**config.mk**
```make
export PLATFORM = ihp-sg13g2
export DESIGN_NAME = wb_master_engine_flat
export DESIGN_NICKNAME = d
export VERILOG_FILES = /design/src/rtl/wb_pkg.sv /design/src/rtl/wb_master_engine_if.sv /design/src/rtl/wb_timeout_counter.sv /design/src/rtl/wb_master_engine.sv /design/src/flat_wrapper.sv
export SDC_FILE = /design/constraint.sdc
export NUM_CORES = 1
export LEC_CHECK = 0
export ABC_CLOCK_PERIOD_IN_PS = 1700
export BUFFER_PORTS_ARGS = -buffer_cell sg13g2_buf_2
export CORE_ASPECT_RATIO = 0.5
export CORE_MARGIN = 20
export CORE_UTILIZATION = 50
export CTS_CLUSTER_DIAMETER = 200
export DETAILED_ROUTE_END_ITERATION = 6
export GPL_TIMING_DRIVEN = 0
export PLACE_DENSITY = 0.91
export SLEW_MARGIN = 20
export SYNTH_ARGS = -nofsm -noshare
export SYNTH_HDL_FRONTEND = slang
export SYNTH_SLANG_ARGS = --single-unit
```
**constraint.sdc**
```tcl
create_clock -name clk -period 1.7 [get_ports clk]
set_clock_uncertainty 0.2 [all_clocks]
set_input_delay 0.34 -clock clk [delete_from_list [all_inputs] [get_ports clk]]
set_output_delay 0.34 -clock clk [all_outputs]
set_load 0.02 [all_outputs]
```
**src/rtl/wb_pkg.sv**
```systemverilog
// rtl/wb_pkg.sv - shared types and helpers for the Wishbone classic master engine
package wb_pkg;

    localparam int WB_MAX_ADDR_WIDTH = 64;
    localparam int WB_MAX_DATA_WIDTH = 128;
    localparam int WB_MAX_SEL_WIDTH  = WB_MAX_DATA_WIDTH / 8;

    typedef enum logic [1:0] {
        IDLE = 2'd0,
        BUS  = 2'd1,
        RESP = 2'd2
    } wb_master_state_t;

    // Sized for the widest supported bus; the engine uses the low bits only.
    typedef struct packed {
        logic                         we;
        logic [WB_MAX_ADDR_WIDTH-1:0] addr;
        logic [WB_MAX_DATA_WIDTH-1:0] wdata;
        logic [WB_MAX_SEL_WIDTH-1:0]  sel;
    } wb_req_t;

    function automatic int wb_sel_width(input int data_width);
        return data_width / 8;
    endfunction

endpackage

```
**src/rtl/wb_master_engine_if.sv**
```systemverilog
// rtl/wb_master_engine_if.sv - request/response streams and Wishbone bus of the master engine
interface wb_master_engine_if
#(
    parameter int ADDR_WIDTH = 32,
    parameter int DATA_WIDTH = 32
);
    import wb_pkg::*;

    localparam int SEL_WIDTH = wb_sel_width(DATA_WIDTH);

    logic                  req_valid;
    logic                  req_ready;
    logic                  req_we;
    logic [ADDR_WIDTH-1:0] req_addr;
    logic [DATA_WIDTH-1:0] req_wdata;
    logic [SEL_WIDTH-1:0]  req_sel;

    logic                  rsp_valid;
    logic                  rsp_ready;
    logic [DATA_WIDTH-1:0] rsp_rdata;
    logic                  rsp_err;

    logic                  wb_cyc;
    logic                  wb_stb;
    logic                  wb_we;
    logic [ADDR_WIDTH-1:0] wb_adr;
    logic [DATA_WIDTH-1:0] wb_dat_o;
    logic [SEL_WIDTH-1:0]  wb_sel;
    logic [DATA_WIDTH-1:0] wb_dat_i;
    logic                  wb_ack;
    logic                  wb_err;

    modport master (
        input  req_valid, req_we, req_addr, req_wdata, req_sel,
        output req_ready,
        output rsp_valid, rsp_rdata, rsp_err,
        input  rsp_ready,
        output wb_cyc, wb_stb, wb_we, wb_adr, wb_dat_o, wb_sel,
        input  wb_dat_i, wb_ack, wb_err
    );

    modport slave (
        output req_valid, req_we, req_addr, req_wdata, req_sel,
        input  req_ready,
        input  rsp_valid, rsp_rdata, rsp_err,
        output rsp_ready,
        input  wb_cyc, wb_stb, wb_we, wb_adr, wb_dat_o, wb_sel,
        output wb_dat_i, wb_ack, wb_err
    );

endinterface

```
**src/rtl/wb_timeout_counter.sv**
```systemverilog
// rtl/wb_timeout_counter.sv - saturating watchdog counter, expires after TIMEOUT_CYCLES enabled edges
module wb_timeout_counter
#(
    parameter int TIMEOUT_CYCLES = 255
) (
    input  logic clk,
    input  logic rst,
    input  logic clear,
    input  logic enable,
    output logic expired
);

    localparam int             CW    = $clog2(TIMEOUT_CYCLES + 1);
    localparam logic [CW-1:0]  LIMIT = CW'(TIMEOUT_CYCLES);
    localparam logic [CW-1:0]  LAST  = CW'(TIMEOUT_CYCLES - 1);

    logic [CW-1:0] count;

    always_ff @(posedge clk) begin
        if (rst || clear) begin
            count <= '0;
        end else if (enable && (count != LIMIT)) begin
            count <= count + CW'(1);
        end
    end

    // Combinational so the edge that completes the budget is the one that aborts.
    assign expired = enable && (count >= LAST);

endmodule

```
**src/rtl/wb_master_engine.sv**
```systemverilog
// rtl/wb_master_engine.sv - Wishbone classic single-cycle master; watchdog built when WB_MASTER_TIMEOUT_EN is defined
module wb_master_engine
    import wb_pkg::*;
#(
    parameter int ADDR_WIDTH     = 32,
    parameter int DATA_WIDTH     = 32,
    parameter int TIMEOUT_CYCLES = 255
) (
    input  logic               clk,
    input  logic               rst,
    wb_master_engine_if.master bus
);

    localparam int SEL_WIDTH = wb_sel_width(DATA_WIDTH);

    if ((DATA_WIDTH % 8) != 0 || DATA_WIDTH > WB_MAX_DATA_WIDTH ||
        ADDR_WIDTH > WB_MAX_ADDR_WIDTH || TIMEOUT_CYCLES < 1) begin : g_bad_params
        $error("wb_master_engine: unsupported parameter combination");
    end

    wb_master_state_t      state;
    wb_req_t               req_q;
    logic [DATA_WIDTH-1:0] rdata_q;
    logic                  err_q;
    logic                  in_bus;
    logic                  timeout;
    logic                  unused_req_bits;

    assign in_bus = (state == BUS);

`ifdef WB_MASTER_TIMEOUT_EN
    wb_timeout_counter #(
        .TIMEOUT_CYCLES (TIMEOUT_CYCLES)
    ) u_timeout (
        .clk     (clk),
        .rst     (rst),
        .clear   (!in_bus),
        .enable  (in_bus),
        .expired (timeout)
    );
`else
    assign timeout = 1'b0;
`endif

    always_ff @(posedge clk) begin
        if (rst) begin
            state   <= IDLE;
            req_q   <= '0;
            rdata_q <= '0;
            err_q   <= 1'b0;
        end else begin
            case (state)
                IDLE: begin
                    if (bus.req_valid) begin
                        req_q.we    <= bus.req_we;
                        req_q.addr  <= WB_MAX_ADDR_WIDTH'(bus.req_addr);
                        req_q.wdata <= WB_MAX_DATA_WIDTH'(bus.req_wdata);
                        req_q.sel   <= WB_MAX_SEL_WIDTH'(bus.req_sel);
                        rdata_q     <= '0;
                        err_q       <= 1'b0;
                        state       <= BUS;
                    end
                end
                BUS: begin
                    // Error (bus or watchdog) takes priority over a simultaneous ack.
                    if (bus.wb_err || timeout) begin
                        err_q   <= 1'b1;
                        rdata_q <= '0;
                        state   <= RESP;
                    end else if (bus.wb_ack) begin
                        err_q   <= 1'b0;
                        rdata_q <= req_q.we ? '0 : bus.wb_dat_i;
                        state   <= RESP;
                    end
                end
                RESP: begin
                    if (bus.rsp_ready) begin
                        state <= IDLE;
                    end
                end
                default: state <= IDLE;
            endcase
        end
    end

    assign bus.req_ready = (state == IDLE) && !rst;
    assign bus.rsp_valid = (state == RESP);
    assign bus.rsp_rdata = rdata_q;
    assign bus.rsp_err   = err_q;

    assign bus.wb_cyc   = in_bus;
    assign bus.wb_stb   = in_bus;
    assign bus.wb_we    = in_bus && req_q.we;
    assign bus.wb_adr   = in_bus ? req_q.addr[ADDR_WIDTH-1:0]  : '0;
    assign bus.wb_dat_o = in_bus ? req_q.wdata[DATA_WIDTH-1:0] : '0;
    assign bus.wb_sel   = in_bus ? req_q.sel[SEL_WIDTH-1:0]    : '0;

    assign unused_req_bits = ^req_q;

endmodule

```
**src/flat_wrapper.sv**
```systemverilog
// flat-port wrapper written by rule: the top's interface ports become plain ports
module wb_master_engine_flat import wb_pkg::*;
#(
    parameter int ADDR_WIDTH     = 32,
    parameter int DATA_WIDTH     = 32,
    parameter int TIMEOUT_CYCLES = 255
)
  (clk, rst, bus_req_valid, bus_req_we, bus_req_addr, bus_req_wdata, bus_req_sel, bus_req_ready, bus_rsp_valid, bus_rsp_rdata, bus_rsp_err, bus_rsp_ready, bus_wb_cyc, bus_wb_stb, bus_wb_we, bus_wb_adr, bus_wb_dat_o, bus_wb_sel, bus_wb_dat_i, bus_wb_ack, bus_wb_err);
  wb_master_engine_if #(.ADDR_WIDTH(ADDR_WIDTH), .DATA_WIDTH(DATA_WIDTH)) bus_i ();
  input  logic clk;
  input  logic rst;
  input wire logic [$bits(bus_i.req_valid)-1:0] bus_req_valid;
  input wire logic [$bits(bus_i.req_we)-1:0] bus_req_we;
  input wire logic [$bits(bus_i.req_addr)-1:0] bus_req_addr;
  input wire logic [$bits(bus_i.req_wdata)-1:0] bus_req_wdata;
  input wire logic [$bits(bus_i.req_sel)-1:0] bus_req_sel;
  output wire logic [$bits(bus_i.req_ready)-1:0] bus_req_ready;
  output wire logic [$bits(bus_i.rsp_valid)-1:0] bus_rsp_valid;
  output wire logic [$bits(bus_i.rsp_rdata)-1:0] bus_rsp_rdata;
  output wire logic [$bits(bus_i.rsp_err)-1:0] bus_rsp_err;
  input wire logic [$bits(bus_i.rsp_ready)-1:0] bus_rsp_ready;
  output wire logic [$bits(bus_i.wb_cyc)-1:0] bus_wb_cyc;
  output wire logic [$bits(bus_i.wb_stb)-1:0] bus_wb_stb;
  output wire logic [$bits(bus_i.wb_we)-1:0] bus_wb_we;
  output wire logic [$bits(bus_i.wb_adr)-1:0] bus_wb_adr;
  output wire logic [$bits(bus_i.wb_dat_o)-1:0] bus_wb_dat_o;
  output wire logic [$bits(bus_i.wb_sel)-1:0] bus_wb_sel;
  input wire logic [$bits(bus_i.wb_dat_i)-1:0] bus_wb_dat_i;
  input wire logic [$bits(bus_i.wb_ack)-1:0] bus_wb_ack;
  input wire logic [$bits(bus_i.wb_err)-1:0] bus_wb_err;
  assign bus_i.req_valid = bus_req_valid;
  assign bus_i.req_we = bus_req_we;
  assign bus_i.req_addr = bus_req_addr;
  assign bus_i.req_wdata = bus_req_wdata;
  assign bus_i.req_sel = bus_req_sel;
  assign bus_req_ready = bus_i.req_ready;
  assign bus_rsp_valid = bus_i.rsp_valid;
  assign bus_rsp_rdata = bus_i.rsp_rdata;
  assign bus_rsp_err = bus_i.rsp_err;
  assign bus_i.rsp_ready = bus_rsp_ready;
  assign bus_wb_cyc = bus_i.wb_cyc;
  assign bus_wb_stb = bus_i.wb_stb;
  assign bus_wb_we = bus_i.wb_we;
  assign bus_wb_adr = bus_i.wb_adr;
  assign bus_wb_dat_o = bus_i.wb_dat_o;
  assign bus_wb_sel = bus_i.wb_sel;
  assign bus_i.wb_dat_i = bus_wb_dat_i;
  assign bus_i.wb_ack = bus_wb_ack;
  assign bus_i.wb_err = bus_wb_err;
  wb_master_engine #(.ADDR_WIDTH(ADDR_WIDTH), .DATA_WIDTH(DATA_WIDTH), .TIMEOUT_CYCLES(TIMEOUT_CYCLES)) u_core (.clk(clk), .rst(rst), .bus(bus_i));
endmodule
```
Yosys cells after proc, flatten, opt, wreduce, memory -nomap -nowiden. Cells that the tools add are included.

Equality and inequality tests: 5. Mux-type cells: 17. Reductions and logical operators: 8.

Operator list (number): 2-to-1 mux 32 bit (6); case mux 32 bit (2 select lines) (1); 2-to-1 mux 2 bit (4); case mux 2 bit (3 select lines) (1); AND reduction 3 bit (2); 2-to-1 mux 4 bit (1); 2-to-1 mux 1 bit (3); != test 3 bit, second input constant (1); equality test 2 x 1 -> 1 bit, second input constant (1); equality test 2 bit, second input constant (1); logical AND 1 bit (2); logical NOT 2 bit (1); != test 2 x 1 -> 1 bit, second input constant (1); != test 2 bit, second input constant (1); case mux 1 bit (2 select lines) (1); AND reduction 2 bit (1); nonzero test 2 bit (1); logical NOT 1 bit (1).

Bits in registers: 104. Bits of input ports: 107. Output and inout port bits: 106. Word-level logic and storage cells: 37.

Logic depth before layout (Yosys ltp). Gate-level depths: netlist (run 1).

Depth after elaboration: 4. Gate-level depth with buffers: 7. Mapped depth without buffers: 4.

Least setup slack after synthesis (run 1). OpenSTA, ideal clock, no wires.

Path kind: flip-flop to output port. From: reg u_core.state[0]. To: out bus_wb_adr[22]. Data arrival time: 0.846 ns. Required time: 1.160 ns. Path slack: 0.314 ns. Cell stages (with the launch flop): 5. Path buffers: 2. Cell sequence: dfrbpq_1 -> nor2b_1 -> buf_1 -> buf_1 -> and2_1.

Cells in the longest elaborated chain, start to end: 2.

RTL lines: from (decl) (RTL line wb_master_engine.sv:21) `wb_master_state_t state;`; from (signal assigned) (RTL line wb_master_engine.sv:47) `state <= IDLE;`; from (signal assigned) (RTL line wb_master_engine.sv:61) `state <= BUS;`; from (signal assigned) (RTL line wb_master_engine.sv:69) `state <= RESP;`; equality test 2 x 1 -> 1 bit (RTL line wb_master_engine.sv:29) `assign in_bus = (state == BUS);`; named net bus_wb_cyc (RTL line flat_wrapper.sv:22) `output wire logic [$bits(bus_i.wb_cyc)-1:0] bus_wb_cyc;`; 2-to-1 mux 32 bit (RTL line wb_master_engine.sv:94) `assign bus.wb_adr = in_bus ? req_q.addr[ADDR_WIDTH-1:0] : '0;`; to (decl) (RTL line flat_wrapper.sv:25) `output wire logic [$bits(bus_i.wb_adr)-1:0] bus_wb_adr;`.

The timed path passes the listed nets, and every way through them passes these cells.

Final worst setup path (run 1).
From: reg u_core.state[0]. To: out bus_wb_dat_o[1].

Cells in the longest elaborated chain, start to end: 2.

RTL lines: equality test 2 x 1 -> 1 bit (RTL line wb_master_engine.sv:29); 2-to-1 mux 32 bit (RTL line wb_master_engine.sv:95) `assign bus.wb_dat_o = in_bus ? req_q.wdata[DATA_WIDTH-1:0] : '0;`; to (decl) (RTL line flat_wrapper.sv:26) `output wire logic [$bits(bus_i.wb_dat_o)-1:0] bus_wb_dat_o;`.

No other way between the ends.

==> results of run 1 <==
[flip-flops by register name, summed over array words and instances, names as in the netlist]
signal	flops
u_core.req_q	69
u_core.bus.rsp_err	1
u_core.state	2
u_core.bus.rsp_rdata	32
[cells by family (layout without fill, tap and decap cells)]
logic type,count (synthesis),after routing,synth area share (%)
buf+inv,75,378,6.68
simple gates,254,254,23.1
compound gates,106,106,11.2
other cells,1,104,0.0840
flops,104,104,59.0
[stage by stage]
| stage | worst slack, ps | power [mW] | utilization, % | hold slack (ps) |
|---|---|---|---|---|
| detailed placement | -220 | 3.98 | 71.7 | 85.6 |
| floorplan | 314 | 3.76 | - | 76.6 |
| global placement | 131 | 3.93 | 70.0 | 84.2 |
| finish | 38.3 | 6.23 | 82.0 | 16.1 |
| CTS | 8.35 | 6.20 | 80.2 | 0.834 |
| global route | -11.2 | 6.38 | 82.0 | 0.883 |
[what timing repair did]
action,4_1_cts,5_1_grt
pin swaps,3,4
hold buffers,24,5
gates resized for setup,36,23
setup endpoints to repair,71,67
setup buffers,2,0
endpoints found under the hold margin,24,5
[area by class of cell]
cell class,instances,area share [%]
clock inverters,8,0.329
clock buffers,17,5.66
multi-input cells,360,22.5
tie cells,104,5.70
flip-flops and latches,104,38.5
inverters,35,1.44
repair buffers,279,22.8
plain buffers,39,3.07
[per-layer routing]
layer / wire length (um) / part of all wire (%) / global-route usage (%) / vias to the layer above
Metal1: - / - / - / 2482
Metal2: 14600 / 57 / 30.3 / 2434
Metal3: 9590 / 37 / 14.5 / 233
Metal4: 1520 / 5.9 / 0.506 / 9
Metal5: 35 / 0.14 / 0 / -
[cell usage after synthesis]
cell,n
nand2_1,172
o21ai_1,34
nor2b_1,3
tiehi,1
nand3_1,1
buf_8,5
a21o_1,1
buf_4,1
nor4_2,1
and2_1,70
nor2_1,4
buf_2,4
buf_1,30
nor3_1,1
nand2b_1,2
dfrbpq_1,104
inv_1,35
a21oi_1,71
[power groups by stage]
stage               Sequential [mW]  Combinational (mW)  Clock, mW
finish                         3.49               0.571       2.16
CTS                            3.49               0.526       2.18
global route                   3.50               0.619       2.27
global placement               3.52               0.417          0
floorplan                      3.52               0.240          0
detailed placement             3.52               0.459          0
[final timing paths]
kind	from	end	cells past startpoint
setup reg to reg	u_core.state[0]	u_core.bus.rsp_rdata[0]	7
setup / recovery	u_core.state[0]	bus_wb_dat_o[1]	6
hold reg to reg	u_core.req_q[37]	u_core.req_q[37]	2
hold / removal	bus_req_wdata[18]	u_core.req_q[34]	3
[critical path, delay by kind of cell (launching register included)]
kind / cells / cell delay, ps
and+or+nand+nor: 2 / 260
buffers and inverters: 4 / 390
DFF: 1 / 190
==> impl_metrics.csv, run 1 <==
group,metric,value,unit
global_routing,grt_overflow_total,0,
logic_synthesis,ys_ff_latch,104,
critical_path,crit_required,1160,ps
sta,slew_headroom,83.0,%
clock_tree,cts_root_buffer,"buf_8",
route,drc_errors,0,
logic_synthesis,yosysTopAreaCellShare,59.0,%
logic_synthesis,synth_seq_area_share,59.0,%
floorplanning,core,16200,sq um
clock_tree,htree_levels,4,
critical_path,path_cells,"nor2b_2 > buf_8 > buf_2 > buf_8 > and2_1 > buf_8",
clock_tree,clock_sinks,104,
sta,hold_viol,0,
sta,fin_crit_sh,97.7,%
final_layout,nFillCells,548,
global_routing,first_global_vias,4916,
floorplanning,pin_count,213,
floorplanning,start_util,53.5,%
power,power.net_switching,1.08,mW
place,place_area,11600,sq um
flow_run,drv_cap,0,
logic_synthesis,synth_area_leader_cell,"dfrbpq_1",
final_layout,final_area,13200,sq um
final_layout,instances_no_fill,946,
logic_synthesis,synth.avg_cell_area,16.0,sq um
final_layout,nets,1047,
critical_path,crit_top_cell,"buf_8",
sta,slew_violations,0,
critical_path,critPathMaxStageDelay,190,ps
status,violations,"max-fanout violations",
route,routedWlPerCell,27.2,um
floorplanning,taps,0,
sta,finalCriticalPeriod,1660,ps
logic_synthesis,yosys-top-cells-area,"dfrbpq_1 (59%), nand2_1 (14%), a21oi_1 (7.5%), and2_1 (7.3%), o21ai_1 (3.6%)",
power,p_leak,313,nW
critical_path,cpMaxStageDelayCell,"dfrbpq_2",
route,drt_wl_total,25.8,mm
final_layout,diodes,0,
logic_synthesis,synth_cell_types,18,
floorplanning,rows,23,
floorplanning,dieWidth,226,um
power,switching_share,17.4,%
final_layout,ff_latch_area,5100,sq um
critical_path,reg2reg_slack,50,ps
place,place.gp.congestion,0.559,
global_routing,antenna_found_initial,0,
status,status,"finished, violations left",
place,place_inst,891,
critical_path,cp_data_arrival_time,1120,ps
route,drt-initial-drc-count,481,
power,powerDensity,470,nW/um^2
floorplanning,dieArea,30000,sq um
global_routing,grt_start_max_net_pins,17,
clock_tree,clkLatencyLatePin,290,ps
logic_synthesis,netlist_instances,540,
power,p_comb_share,9.2,%
critical_path,crit_type,"flop to primary output",
clock_tree,cts_tree,"done",
logic_synthesis,synth_area,8640,sq um
sta,worst_pin_slew,427,ps
critical_path,worstSetupEndpointType,"primary output",
global_routing,grtUsageTotal,10.8,%
final_layout,multi_input_area,2980,sq um
final_layout,final_common_cell,"buf_2",
clock_tree,path_clk_slew,30,ps
sta,finalSetupViolCount,0,
final_layout,final_cell_mix,"buf_2 (209), nand2_1 (172), tiehi (104)",
final_layout,synthToLayoutAreaGrowth,53.2,%
route,antenna_left,0,
sta,drv_fanout,1,
critical_path,critPathLaunchType,"flop",
logic_synthesis,yosys_warnings,1,
route,vias,5158,
place,dp_hpwl,18.3,mm
power,p_clk_share,34.7,%
hold_path,hp-class,"input pin to flop",
sta,max_clock_freq,602,MHz
power,ir_drop,11.9,mV
clock_tree,cts_made_buffers,17,
sta,final.setup.tns,0,ps
final_layout,drive_above_1_share,28.2,%
place,io_buffer_count,212,
power,p_seq_share,56.1,%
power,p_int,5.14,mW
route,via_per_inst,5.45,
critical_path,crit_fanout,8,
route,dr.pass1.iters,6,
floorplanning,dieHeight,133,um
global_routing,grt_pass1_wl,36.7,mm
clock_tree,clk_path_buf_depth,2,
(Power assumes the default switching activity.)
==> run 2: changes to the inputs <==
- GPL_TIMING_DRIVEN: 0 -> unset
==> run 2 against run 1 <==
Effect of this change:
- the flow still finishes with violations (max-fanout violations)
- via count is 7.0% lower
- fmax is 0.46% higher
- sequential cell count stayed put
- global-route usage is 0.44 points lower
- first-iteration DRC count is 23% lower
- sequential power hardly changed
- critical path type unchanged
- highest routed layer unchanged
==> impl_metrics.csv, run 2 (synthesis results as in run 1) <==
group,metric,value,unit
route,routedWlPerCell,25.9,um
critical_path,r2r-start,"u_core.state[0]",
route,drt_wl_total,24.1,mm
final_layout,synthToLayoutAreaGrowth,47.1,%
final_layout,nets,1031,
critical_path,crit_required,1160,ps
critical_path,crit_top_cell,"buf_2",
floorplanning,pin_count,213,
flow_run,drv_cap,0,
final_layout,largest_reg_flops,69,
clock_tree,cts_root_buffer,"buf_8",
power,p_leak,316,nW
final_layout,instances_no_fill,930,
power,p_total,6.16,mW
final_layout,final_cell_mix,"buf_2 (224), nand2_1 (172), tiehi (104)",
final_layout,final_common_cell,"buf_2",
status,violations,"max-fanout violations",
clock_tree,clk_path_buf_depth,2,
floorplanning,dieHeight,133,um
clock_tree,cts_tree,"done",
global_routing,first_global_vias,4689,
sta,finalCriticalPeriod,1650,ps
sta,max_clock_freq,605,MHz
global_routing,grt_overflow_total,0,
floorplanning,dieArea,30000,sq um
final_layout,diodes,0,
critical_path,r2r-end,"u_core.bus.rsp_rdata[13]",
clock_tree,clkLatencyLatePin,290,ps
power,powerDensity,485,nW/um^2
hold_path,min_to,"u_core.req_q[167]",
sta,finalSetupViolCount,0,
floorplanning,dieWidth,226,um
place,place.gp.congestion,0.562,
floorplanning,rows,23,
global_routing,grt_pass1_wl,35.2,mm
sta,slew_headroom,83.4,%
global_routing,grtUsageTotal,10.4,%
sta,drv_fanout,1,
final_layout,max_flop_register,"u_core.req_q",
global_routing,grt_start_max_net_pins,17,
status,status,"finished, violations left",
critical_path,critPathLaunchType,"flop",
route,antenna_left,0,
place,io_buffer_count,212,
global_routing,antenna_found_initial,0,
sta,worst_pin_slew,416,ps
place,place_ws,127,ps
place,dp_hpwl,17.7,mm
sta,worst_slack,45.9,ps
place,place_inst,876,
critical_path,worstRegToRegCells,6,
critical_path,path_buf_inv,3,
floorplanning,start_util,53.5,%
hold_path,min_path_cells,3,
hold_path,hold_start,"bus_req_addr[23]",
floorplanning,taps,0,
clock_tree,htree_levels,4,
critical_path,cp_data_arrival_time,1110,ps
sta,final.setup.tns,0,ps
route,via_per_inst,5.16,
clock_tree,path_clk_slew,30,ps
power,ir_drop,11.0,mV
final_layout,drive_above_1_share,26.9,%
critical_path,crit_type,"flop to primary output",
clock_tree,clock_sinks,104,
critical_path,cpMaxStageDelayCell,"dfrbpq_1",
sta,slew_violations,0,
critical_path,reg2reg_slack,190,ps
sta,fin_crit_sh,97.3,%
hold_path,hp-class,"input pin to flop",
route,vias,4795,
sta,hold_viol,0,
clock_tree,cts_made_buffers,17,
critical_path,worstSetupEndpointType,"primary output",
critical_path,critPathMaxStageDelay,240,ps
critical_path,crit_family,"buffers and inverters",
route,drc_errors,0,
critical_path,crit_fanout,7,
route,drt-initial-drc-count,369,
critical_path,path_cells,"nor2b_2 > buf_8 > buf_2 > and2_1 > buf_2",
floorplanning,core,16200,sq um
route,dr.pass1.iters,4,
## run 2: cell count changes in the layout (fill, tap and decap cells not counted)
cell           previous run  this run
and2_1                   64        70
and2_2                    6         0
buf_1                    49        45
buf_2                   209       224
buf_8                    29         4
dfrbpq_1                102       103
dfrbpq_2                  2         1
dlygate4sd3_1            29        27
## run 2: repair_timing
item | CTS | global route
resized for setup | 11 | 10
setup buffers | 0 | 2
hold buffers | 25 | 2
endpoints found under the hold margin | 25 | 2
setup endpoints to repair | 66 | 64
## run 2: area by class of cell
cell class                 count  area, sq um
sequential                   104         5100
fill                         646         3430
multi-input combinational    360         2970
timing repair buffer         302         2910
tie                          104          755
clock buffer                  17          749
inverter                      35          191
clock inverter                 8         43.5
## run 2: how the worst max path moves through the flow
stage / from / endpoint / cells after the start
finish: u_core.state[1] / bus_wb_dat_o[3] / 5
global route: u_core.state[1] / bus_wb_dat_o[3] / 5
CTS: u_core.state[0] / bus_wb_adr[9] / 5
detailed placement: u_core.state[0] / bus_wb_dat_o[29] / 5
global placement: u_core.state[0] / bus_wb_adr[4] / 5
floorplan: u_core.state[0] / bus_wb_adr[22] / 4
## run 2: stage by stage
stage | hold slack, ps | cell area (sq um) | util [%]
2_1_floorplan | 76.6 | 9390 | -
3_3_place_gp | 84.1 | 11400 | 70.6
4_1_cts | 0.122 | 12600 | 78.1
3_5_place_dp | 88.7 | 11400 | 70.6
6_report | 18.8 | 12700 | 78.7
5_1_grt | 0.219 | 12700 | 78.7
## run 2: where the power goes
part	internal [mW]	switching, mW	total, mW
sequential	3.46	0.0389	3.50
clock	1.42	0.735	2.16
combinational	0.225	0.286	0.511
## run 2: tightest hold or removal path, cell delays in order
cell     delay [ps]
buf_2            60
nand2_1          30
a21oi_1          50
## run 2: layer usage
metal,part of all wire (%),wire length (um),GRT usage [%]
Metal5,0.14,34,0
Metal4,4.8,1160,0.313
Metal3,38,9080,13.9
Metal2,57,13800,29.1
==> run 3: changes to the inputs <==
- CORE_UTILIZATION: 50 -> 53
- PLACE_DENSITY: 0.91 -> 0.95
==> run 3 against run 2 <==
Effect of this change:
- hold slack lost 5.1 ps
- global-route usage up 2.2 points
- setup slack got worse by 5.6 ps
- fmax fell by 0.34%
- combinational power is 12% higher
- sequential cell count stayed put
- critical path depth grew 1
- register-to-register slack got worse by 20 ps
- cell area increased by 3.0%
- the run still ends with max-fanout violations unresolved
- cell count is 2.7% higher
- highest routed layer unchanged
==> impl_metrics.csv, run 3 (synthesis results as in run 1) <==
group,metric,value,unit
clock_tree,cts_made_buffers,17,
clock_tree,clk_path_buf_depth,2,
flow_run,drv_cap,0,
final_layout,synthToLayoutAreaGrowth,51.6,%
global_routing,grt_start_max_net_pins,17,
floorplanning,pin_count,213,
route,routedWlPerCell,29.7,um
sta,slew_violations,0,
power,powerDensity,478,nW/um^2
critical_path,worstSetupEndpoint,"bus_wb_dat_o[28]",
clock_tree,clock_sinks,104,
critical_path,worstRegToRegCells,7,
place,place_area,11400,sq um
sta,worst_pin_slew,382,ps
sta,max_clock_freq,603,MHz
final_layout,nets,1056,
status,violations,"max-fanout violations",
floorplanning,core,15600,sq um
clock_tree,htree_levels,4,
route,drt-metal2-wl,14.8,mm
sta,slew_headroom,84.8,%
route,dr.pass1.iters,4,
critical_path,r2r-start,"u_core.state[0]",
critical_path,cpMaxStageDelayCell,"dfrbpq_2",
final_layout,final_cell_mix,"buf_2 (221), nand2_1 (172), tiehi (104)",
clock_tree,path_clk_slew,30,ps
route,drt_wl_total,28.3,mm
floorplanning,dieArea,28700,sq um
final_layout,max_flop_register,"u_core.req_q",
global_routing,grt_overflow_total,0,
sta,finalCriticalPeriod,1660,ps
final_layout,drive_above_1_share,26.4,%
global_routing,grt_pass1_wl,40.3,mm
place,place_ws,98.7,ps
critical_path,crit_required,1160,ps
final_layout,final_common_cell,"buf_2",
place,place.gp.congestion,0.529,
global_routing,first_global_vias,5332,
final_layout,final_area,13100,sq um
floorplanning,dieWidth,221,um
critical_path,crit_fanout,8,
clock_tree,cts_tree,"done",
route,routed-wl-metal3,10.1,mm
clock_tree,clkLatencyLatePin,300,ps
critical_path,worstSetupEndpointType,"primary output",
floorplanning,dieHeight,130,um
floorplanning,rows,23,
critical_path,crit_top_cell,"buf_2",
critical_path,r2r-end,"u_core.req_q[19]",
route,wl_metal4,3.38,mm
route,antenna_left,0,
place,dp_hpwl,17.5,mm
final_layout,diodes,0,
hold_path,hp-class,"input pin to flop",
power,p_leak,286,nW
floorplanning,start_util,55.2,%
sta,drv_fanout,1,
floorplanning,taps,0,
sta,finalSetupViolCount,0,
place,place_inst,874,
clock_tree,cts_root_buffer,"buf_8",
power,ir_drop,14.2,mV
global_routing,grtUsageTotal,12.5,%
sta,hold_viol,0,
critical_path,worstSetupStartpoint,"u_core.state[0]",
route,via_per_inst,5.72,
sta,worst_slack,40.3,ps
critical_path,path_cells,"nor2b_2 > buf_2 > buf_8 > buf_2 > and2_1 > buf_2",
critical_path,critPathLaunchType,"flop",
critical_path,crit_type,"flop to primary output",
route,vias,5461,
critical_path,critPathMaxStageDelay,190,ps
place,io_buffer_count,212,
final_layout,instances_no_fill,955,
global_routing,antenna_found_initial,0,
critical_path,reg2reg_slack,170,ps
sta,fin_crit_sh,97.6,%
status,status,"finished, violations left",
sta,final.setup.tns,0,ps
critical_path,cp_data_arrival_time,1120,ps
route,drt-initial-drc-count,474,
final_layout,largest_reg_flops,69,
route,drc_errors,0,
-- run 3: cell types whose count changed in the layout (fill, tap and decap cells not counted), sizes merged --
cell | previous run | this run
dlygate4sd3 | 27 | 45
buf | 292 | 299
-- run 3: repair_timing --
item / CTS / global route
resized for setup: 19 / 2
setup endpoints to repair: 69 / 65
pin swaps: 0 / 0
endpoints found under the hold margin: 41 / 4
setup buffers: 8 / 3
hold buffers: 41 / 4
-- run 3: how the worst min path moves through the flow --
stage	from	depth (start not counted)	endpoint	slack, ps
after floorplan	u_core.req_q[0]	2	u_core.req_q[0]	80
after global placement	u_core.req_q[32]	2	u_core.req_q[32]	80
after detailed placement	u_core.req_q[155]	2	u_core.req_q[155]	90
after CTS	bus_req_addr[18]	3	u_core.req_q[162]	0.4
after global routing	bus_wb_dat_i[3]	3	u_core.bus.rsp_rdata[3]	8
final	bus_req_wdata[22]	3	u_core.req_q[38]	10
-- run 3: metrics by stage --
step / power, mW / utilization, % / hold slack, ps
after global placement: 3.94 / 72.8 / 84.5
after floorplan: 3.76 / - / 76.6
after detailed placement: 3.96 / 72.8 / 88.7
final: 6.27 / 83.7 / 13.6
after CTS: 6.20 / 83.0 / 0.367
after global routing: 6.41 / 83.7 / 7.85
-- run 3: layout make-up --
class	count	area, sq um
timing repair buffer	327	3290
sequential	104	5100
inverter	35	191
multi-input combinational	360	2970
fill	503	2550
clock buffer	17	749
tie	104	755
clock inverter	8	43.5
-- run 3: layer usage --
metal   global-route usage (%)  vias up  share of wire [%]
Metal1                       -     2494                  -
Metal2                    33.5     2572                 52
Metal3                    16.0      384                 36
Metal4                    3.00       11                 12
Metal5                       0        -               0.24
-- run 3: report_power, final --
| group | total [mW] | internal, mW | switching (mW) |
|---|---|---|---|
| combinational | 0.571 | 0.255 | 0.316 |
| clock | 2.20 | 1.42 | 0.773 |
| sequential | 3.50 | 3.46 | 0.0426 |
-- run 3: critical path: cells and delay by family (launching register included) --
kind / cells / cell delay (ps)
simple gates: 2 / 220
buf+inv: 4 / 420
flops: 1 / 190
